<file path="config.mk">
export PLATFORM = asap7
export DESIGN_NAME = hssl_reg_wr_arb
export DESIGN_NICKNAME = d
export VERILOG_FILES = /design/src/rtl/hssl_reg_wr_arb.sv
export SDC_FILE = /design/constraint.sdc
export NUM_CORES = 1
export LEC_CHECK = 0
export BUFFER_PORTS_ARGS = -buffer_cell BUFx2_ASAP7_75t_R
export CAP_MARGIN = 10
export CELL_PAD_IN_SITES_DETAIL_PLACEMENT = 0
export CELL_PAD_IN_SITES_GLOBAL_PLACEMENT = 1
export CORE_MARGIN = 1
export CORE_UTILIZATION = 30
export CORNER = WC
export CTS_BUF_LIST = BUFx8_ASAP7_75t_R
export DETAILED_ROUTE_END_ITERATION = 10
export PLACE_DENSITY = 0.71
export SLEW_MARGIN = 10
export SYNTH_ARGS = -nofsm -noshare
export SYNTH_HDL_FRONTEND = slang
export SYNTH_SLANG_ARGS = --single-unit
</file>
<file path="constraint.sdc">
# times in ps, capacitances in fF
create_clock -name clk -period 860 [get_ports clk]
set_input_delay 215 -clock clk [delete_from_list [all_inputs] [get_ports clk]]
set_output_delay 215 -clock clk [all_outputs]
set_load 2 [all_outputs]
</file>
<file path="src/rtl/hssl_reg_wr_arb.sv">
// Register-write arbiter with lock ownership and idle-lock timeout.
// Define HSSL_ARB_RR_EN for round-robin selection (default: fixed priority).
`timescale 1ns/1ps
`ifndef REG_ADR_BITS
`define REG_ADR_BITS 8
`endif

module hssl_reg_wr_arb #(
  parameter int NUM_REQS = 3,
  parameter int LOCK_TMO = 16
) (
  input  logic                                   clk,
  input  logic                                   resetn,
  input  logic [NUM_REQS-1:0]                    req_vld_in,
  input  logic [NUM_REQS-1:0]                    req_lock_in,
  input  logic [NUM_REQS-1:0][`REG_ADR_BITS-1:0] req_addr_in,
  input  logic [NUM_REQS-1:0][31:0]              req_data_in,
  output logic [NUM_REQS-1:0]                    req_rdy_out,
  input  logic                                   hold_in,
  output logic [`REG_ADR_BITS-1:0]               prx_addr_out,
  output logic [31:0]                            prx_wdata_out,
  output logic                                   prx_en_out,
  output logic                                   locked_out,
  output logic [15:0]                            tmo_cnt_out
);

  localparam int IW = $clog2(NUM_REQS);
  localparam int AW = `REG_ADR_BITS;
  localparam logic [7:0] TMO_M1 = 8'(LOCK_TMO - 1);

  typedef enum logic {
    ST_ARB    = 1'b0,
    ST_LOCKED = 1'b1
  } state_e;

  state_e          state_q, state_d;
  logic [IW-1:0]   owner_q, owner_d;
  logic [7:0]      idle_q, idle_d;
  logic [15:0]     tmo_q, tmo_d;
  logic            en_q, en_d;
  logic [AW-1:0]   addr_q, addr_d;
  logic [31:0]     data_q, data_d;
  logic [IW-1:0]   sel_idx;
  logic [IW-1:0]   acc_idx;
  logic            acc;

`ifdef HSSL_ARB_RR_EN
  localparam logic [IW:0] NR = (IW+1)'(NUM_REQS);

  logic [IW-1:0]           ptr_q, ptr_d;
  logic [2*NUM_REQS-1:0]   dbl;
  logic [NUM_REQS-1:0]     rot;
  logic [IW-1:0]           off;
  logic [IW:0]             sum;
  logic [IW:0]             nxt;

  // Rotate valids so the search starts at ptr_q, then map back.
  always_comb begin
    dbl = {req_vld_in, req_vld_in} >> ptr_q;
    rot = dbl[NUM_REQS-1:0];
    off = '0;
    for (int k = NUM_REQS-1; k >= 0; k--) begin
      if (rot[k]) off = IW'(k);
    end
    sum = {1'b0, ptr_q} + {1'b0, off};
    sel_idx = (sum >= NR) ? IW'(sum - NR) : IW'(sum);
  end

  always_comb begin
    nxt = {1'b0, acc_idx} + 1'b1;
    ptr_d = ptr_q;
    if (acc) ptr_d = (nxt >= NR) ? '0 : IW'(nxt);
  end

  always_ff @(posedge clk or negedge resetn) begin
    if (!resetn) ptr_q <= '0;
    else         ptr_q <= ptr_d;
  end
`else
  always_comb begin
    sel_idx = '0;
    for (int k = NUM_REQS-1; k >= 0; k--) begin
      if (req_vld_in[k]) sel_idx = IW'(k);
    end
  end
`endif

  always_comb begin
    req_rdy_out = '0;
    acc_idx = (state_q == ST_LOCKED) ? owner_q : sel_idx;
    if (resetn && !hold_in) begin
      unique case (state_q)
        ST_ARB:    if (|req_vld_in) req_rdy_out = NUM_REQS'(1) << sel_idx;
        ST_LOCKED: if (req_vld_in[owner_q]) req_rdy_out = NUM_REQS'(1) << owner_q;
        default:   req_rdy_out = '0;
      endcase
    end
    acc = |req_rdy_out;
  end

  always_comb begin
    state_d = state_q;
    owner_d = owner_q;
    idle_d  = idle_q;
    tmo_d   = tmo_q;
    en_d    = acc;
    addr_d  = acc ? req_addr_in[acc_idx] : addr_q;
    data_d  = acc ? req_data_in[acc_idx] : data_q;
    if (!hold_in) begin
      unique case (state_q)
        ST_ARB: begin
          if (acc && req_lock_in[acc_idx]) begin
            state_d = ST_LOCKED;
            owner_d = acc_idx;
            idle_d  = '0;
          end
        end
        ST_LOCKED: begin
          if (acc) begin
            idle_d = '0;
            if (!req_lock_in[acc_idx]) state_d = ST_ARB;
          end else if (idle_q == TMO_M1) begin
            state_d = ST_ARB;
            idle_d  = '0;
            if (tmo_q != 16'hffff) tmo_d = tmo_q + 16'd1;
          end else begin
            idle_d = idle_q + 8'd1;
          end
        end
        default: state_d = ST_ARB;
      endcase
    end
  end

  always_ff @(posedge clk or negedge resetn) begin
    if (!resetn) begin
      state_q <= ST_ARB;
      owner_q <= '0;
      idle_q  <= '0;
      tmo_q   <= '0;
      en_q    <= 1'b0;
      addr_q  <= '0;
      data_q  <= '0;
    end else begin
      state_q <= state_d;
      owner_q <= owner_d;
      idle_q  <= idle_d;
      tmo_q   <= tmo_d;
      en_q    <= en_d;
      addr_q  <= addr_d;
      data_q  <= data_d;
    end
  end

  assign prx_en_out    = en_q;
  assign prx_addr_out  = addr_q;
  assign prx_wdata_out = data_q;
  assign locked_out    = (state_q == ST_LOCKED);
  assign tmo_cnt_out   = tmo_q;

endmodule

</file>
==> results of run 1 <==
## Yosys cell counts, types with 2 or more instances
master / number / area (µm²)
AO32x1: 6 / 0.6998
AND3x1: 48 / 4.199
XNOR2x1: 5 / 0.8748
DFFASRHQNx1: 68 / 25.78
AND2x2: 9 / 0.7873
NAND2x1: 5 / 0.4374
OA21x2: 41 / 4.184
OR4x1: 7 / 0.7144
NAND3x1: 2 / 0.3208
AND4x1: 6 / 0.6124
INVx1: 76 / 3.324
AO221x1: 42 / 6.124
AO21x1: 47 / 4.112
BUFx2: 31 / 2.260
OAI21x1: 7 / 0.8165
OR2x2: 7 / 0.6124
NOR3x1: 3 / 0.4811
XNOR2x2: 3 / 0.4811
AOI21x1: 4 / 0.4666
OR3x1: 15 / 1.312
AO22x1: 2 / 0.2624
OR5x1: 5 / 0.5832
NOR2x1: 12 / 1.050
## how the worst min path moves through the flow
stage	to
global placement	tmo_cnt_out[14]
detailed placement	tmo_cnt_out[14]
CTS	tmo_cnt_out[14]
global route	tmo_cnt_out[14]
finish	tmo_cnt_out[14]
floorplan	tmo_cnt_out[14]
## logic make-up after synthesis
family	count (synthesis)	synth area share (%)
AND/OR/NAND/NOR	120	18.17
flip-flops	68	41.73
XOR/XNOR	8	2.195
AO/OA/AOI/OAI	153	28.32
buffers and inverters	110	9.511
other	1	0.07080
## sequential cells by signal, indices dropped and copies added (netlist names)
| name | flops |
|---|---|
| locked_out | 1 |
| idle_q | 8 |
| prx_wdata_out | 32 |
| prx_en_out | 1 |
| owner_q | 2 |
| prx_addr_out | 8 |
| tmo_cnt_out | 16 |
## per-layer routing
metal	vias up	routed length [µm]	track usage, %
M7	-	0	0
M6	0	0	0
M5	0	141	4.382
M4	130	209	2.642
M3	410	800	14.53
M2	2952	612	16.89
M1	2053	-	-
## worst reg2reg max path: stages, from the launching register on
cell	delay (ps)
DFFASRHQNx1	149
OR2x2	60
OA31x2	84
BUFx2	91
OR4x1	78
AO32x1	83
OR5x1	86
OAI21x1	15
## cell usage in the layout, fill, tap and decap left out, types with 9 or more instances in the layout
cell type / netlist / final
BUFx2: 31 / 195
INVx1: 76 / 77
DFFASRHQNx1: 68 / 68
TIEHIx1: 1 / 68
AND3x1: 48 / 48
AO21x1: 47 / 46
AO221x1: 42 / 42
OA21x2: 41 / 41
OR3x1: 15 / 15
NOR2x1: 12 / 12
AND2x2: 9 / 9
BUFx8: 0 / 9
## area by class of cell
cell class              instances  area, µm²
fillers                      1079      119.0
multi-input cells             281      30.09
flip-flops and latches         68      25.78
repair buffers                199      14.65
inverters                      77      3.397
well taps                     104      3.033
tie cells                      68      2.974
clock buffers                   9      1.575
clock inverters                 7     0.4228
## per-stage QoR
step           power [mW]  util, %
3_3_place_gp       0.3061    39.78
2_1_floorplan      0.2576        -
4_1_cts            0.3641    40.78
3_5_place_dp       0.3075    39.78
5_1_grt            0.3772    40.78
6_report           0.3613    40.78
## where the power goes
part	total (mW)	internal [mW]	switching, mW	leakage [nW]
logic	0.181	0.0880	0.0925	562
registers	0.124	0.109	0.0143	172
clock network	0.0563	0.0296	0.0267	35.0
total	0.361	0.227	0.133	769
==> metrics, run 1 <==
outcome=completed; Hold Crit Start=tmo_cnt_out[14]; CP Cell Sequence=OR2x2 -> OA31x2 -> NOR3x1 -> BUFx2; port bufs=189; DR WL/cell=between 2 and 2.5 µm; peak supply drop=between 1 and 1.5 mV; Setup WS post-layout=~150 ps; Die ar.=roughly 270 µm²; Power Dens Cells=about 4400 nW/µm²; Finish-stage setup viols=0; Worst EP required=645 ps; worst path arrival time=around 500 ps; crit path from=locked_out; TritonRoute pass-1 iters=4; crit-path leading delay family=flip-flops; routed vias=roughly 5500; antenna-violating nets left=0; Vias/cell=6.820; global route total overflow=0; Final Instance Area=slightly above 80 µm²; pin count of the biggest net entering global routing=65; Crit. path cell count=4; # diodes=0; Worst Skew=between 4 and 5 ps; H-Tree Depth=3; startpoint types=register; Worst-Margin Slew=about 230 ps; vias in the first global route=5188; FF+latch count, synth=between 60 and 70; total track usage=7.789%; synth-to-layout area growth=32.62%; CP max stage cell=DFFASRHQNx1; Inst Count DP=between 700 and 800; initial core utilization=a little under a third; Num Clock Sinks=68; Worst Reg-to-Reg Cells=7; global-route wire length before repair=about 2.6 mm; critical path capture point type=output port; Unique masters post-synth=32; Max Fclk=1404 MHz; Mapped Cells=between 400 and 500; Reg2Reg Launch Point=locked_out; Setup Buffers After CTS=0; crit-path max cell delay=approximately 150 ps; DP Area=about 80 µm²; max_cap viols=0; Worst-path clk slew=23 ps; Post-Route Setup TNS=0 ps; final cell count without fillers=slightly above 800; Slew headroom=approximately 28%; share of layout cells above drive strength 1=~40%; Setup CP Type=register to output port; initial DRC count=roughly 180; core area=between 200 and 250 µm²; RSZ-0062 raised after global routing=false; Post-CTS Resized=0; RR Endpoint=owner_q[1]; Core Rows=52; Seq/Total Area, Yosys=about two fifths; hold_ws=between 90 and 100 ps; Num CTS Buffers=9; Post-synth ARST share=100.0%; Synthesis Warnings=1; WL final=1.764 mm; Buffers & Inverters on Critical Path=1; Cell Area, Synth=between 60 and 70 µm²; Root Buffer=BUFx8; RD Place Congestion=between 0.5 and 0.6; io pins=190; drc violations=0; main flop type after synthesis=DFFASRHQNx1; Min-Delay Path Depth=1; hold buffers post-CTS=0; Final #Nets=833; crit path max fanout=22; Skew-Pair Late Insertion Delay=about 76 ps; synthesized area per cell=approximately 0.13 µm²; crit path to=req_rdy_out[1]; pre-CTS setup slack=around 120 ps; Final Hold Violating Endpoints=0; Chip Height=around 16 µm; Leak=768.6 nW; Clock Path Buffers=2; Die W=~16 µm; period utilisation layout=82.82%; Worst Hold Class=register to register; min cycle time layout=around 710 ps; CTS tree=built; HPWL Detailed=1.382 mm; fin. max-slew vios=0; FF-to-FF setup slack=around 180 ps
(Power assumes the default switching activity.)
==> run 2, diff against run 1 <==
==> constraint.sdc (replaced) <==
# times in ps, capacitances in fF
create_clock -name clk -period 740 [get_ports clk]
set_input_delay 185 -clock clk [delete_from_list [all_inputs] [get_ports clk]]
set_output_delay 185 -clock clk [all_outputs]
set_load 2 [all_outputs]
==> metrics, run 2 (synthesis results as in run 1) <==
Inst Count DP=797 (unchanged); HPWL Detailed=1.399 mm (was 1.382 mm); global route total overflow=0 (unchanged); Die W=16.35 µm (unchanged); fin. max-slew vios=0 (unchanged); Worst Skew=4.391 ps (was 4.429 ps); TritonRoute pass-1 iters=5 (was 4); WL final=1.827 mm (was 1.764 mm); Root Buffer=BUFx8 (unchanged); synth-to-layout area growth=33.33% (was 32.62%); Flop pwr share=33.7% (was 34.3%); antenna-violating nets left=0 (unchanged); Clock Power Share=16.9% (was 15.6%); Skew-Pair Late Insertion Delay=76 ps (about the same); Core Rows=52 (unchanged); Vias/cell=6.991 (was 6.820); critical path capture point type=output port (unchanged); Buffers & Inverters on Critical Path=2 (was 1); startpoint types=register (unchanged); CP max stage cell=DFFASRHQNx1 (unchanged); M3 wire length=826 µm (was 800 µm); crit-path leading delay family=flip-flops (unchanged); Setup Buffers After CTS=0 (unchanged); CP Cell Sequence=NOR2x1 -> AO32x1 -> NAND3x1 -> INVx2 -> BUFx2 (was OR2x2 -> OA31x2 -> NOR3x1 -> BUFx2); io pins=190 (unchanged); internal power=0.2656 mW (was 0.2271 mW); RD Place Congestion=0.5553 (was 0.5763); Slew headroom=37.60% (was 27.96%); Comb power frac=49.4% (was 50.1%); crit-path max cell delay=151 ps (was 148 ps); most frequent cells in the layout=BUFx2 (194), INVx1 (75), DFFASRHQNx1 (68), TIEHIx1 (68), AND3x1 (48) (was BUFx2 (195), INVx1 (77), DFFASRHQNx1 (68), TIEHIx1 (68), AND3x1 (48)); FF/Latch Area=25.78 µm² (unchanged); initial core utilization=30.75% (unchanged); total track usage=8.068% (was 7.789%); Post-Route Setup TNS=0 ps (unchanged); core area=200.9 µm² (unchanged); Clock Path Buffers=2 (unchanged); crit path max fanout=12 (was 22); fillers=1048 (was 1079); Power Dens Cells=5189 nW/µm² (was 4410 nW/µm²); DP Area=79.97 µm² (was 79.93 µm²); CTS tree=built (unchanged); # diodes=0 (unchanged); Leak=774.9 nW (was 768.6 nW); Total Power=0.4274 mW (was 0.3613 mW); fin util=40.99% (was 40.78%); share of layout cells above drive strength 1=39.77% (was 39.49%); RSZ-0062 raised after global routing=false (unchanged); H-Tree Depth=3 (unchanged); max reg flops=32 (unchanged); hold buffers post-CTS=0 (unchanged); Final Hold Violating Endpoints=0 (unchanged); max_cap viols=0 (unchanged); drc violations=0 (unchanged); commonest non-fill, non-tap cell in the layout=BUFx2 (unchanged); Net Switching=0.1611 mW (was 0.1335 mW); Finish-stage setup viols=0 (unchanged); Chip Height=16.35 µm (unchanged); Final Instance Area=82.36 µm² (was 81.93 µm²); pin count of the biggest net entering global routing=67 (was 65); area of the multi-input gates=30.09 µm² (unchanged); Switching Fraction=37.68% (was 36.94%); final cell count without fillers=813 (unchanged); Die ar.=267.3 µm² (unchanged); Worst-path clk slew=25 ps (was 23 ps); routed wl M4=205 µm (was 209 µm); DRT M2 WL=647 µm (was 612 µm); Num Clock Sinks=68 (unchanged); Worst EP required=555 ps (was 645 ps); Num CTS Buffers=9 (unchanged); routed vias=5684 (was 5545); worst path arrival time=472 ps (was 497 ps); period utilisation layout=88.72%; outcome=completed (unchanged); Post-CTS Resized=0 (unchanged); initial DRC count=128 (was 179); Worst Hold Class=register to register (unchanged); Worst-Margin Slew=199.7 ps (was 230.5 ps); Max Fclk=~1500 MHz; global-route wire length before repair=2.709 mm (was 2.619 mm); peak supply drop=1.372 mV (was 1.036 mV); port bufs=189 (unchanged); Top Metal Used=M5 (unchanged); min cycle time layout=about 660 ps; vias in the first global route=5241 (was 5188); Final #Nets=833 (unchanged); DR WL/cell=2.247 µm (was 2.170 µm); Setup CP Type=register to output port (unchanged)
run 2: layout make-up:
type / count / share of cell area (%)
tie: 68 / 3.611
clock inverter: 7 / 0.9913
multi-input combinational: 281 / 36.54
sequential: 68 / 31.30
tap: 104 / 3.682
inverter: 77 / 4.125
timing repair buffer: 199 / 17.84
clock buffer: 9 / 1.912
run 2: power by group through the flow:
stage	Clock (mW)	Sequential [mW]	Combinational, mW
after floorplan	0	0.141	0.158
after global placement	0	0.146	0.211
after detailed placement	0	0.146	0.212
after CTS	0.0737	0.144	0.213
after global routing	0.0767	0.146	0.222
final	0.0723	0.144	0.211
run 2: per-layer routing:
layer | vias to the layer above | global-route usage [%]
M5 | 0 | 4.014
M3 | 429 | 14.95
M4 | 139 | 2.775
M1 | 2052 | -
M2 | 3064 | 18.07
M7 | - | 0
M6 | 0 | 0
run 2: stage by stage:
stage | hold slack, ps | worst slack (ps)
after global routing | 96.33 | 67.12
after floorplan | 86.30 | 183.6
final | 92.37 | 83.44
after detailed placement | 94.35 | 87.52
after CTS | 94.27 | 88.23
after global placement | 90.35 | 90.66
run 2: worst register-to-register path: cells and delay by family (launching register included):
kind,cells,stage delay [ps]
buffers and inverters,3,180
AO/OA/AOI/OAI,3,140
flip-flops,1,151
AND/OR/NAND/NOR,2,123
run 2: final timing paths:
check                                  end  cells after the start  slack, ps            start
hold reg to reg            tmo_cnt_out[14]                      1         92  tmo_cnt_out[14]
setup reg to reg           prx_addr_out[3]                      8        116       locked_out
min in group asynchronous       owner_q[0]                      1        100           resetn
max in group asynchronous  tmo_cnt_out[10]                      2        499           resetn
setup / recovery            req_rdy_out[2]                      5         83       locked_out
hold / removal             tmo_cnt_out[14]                      1         92  tmo_cnt_out[14]
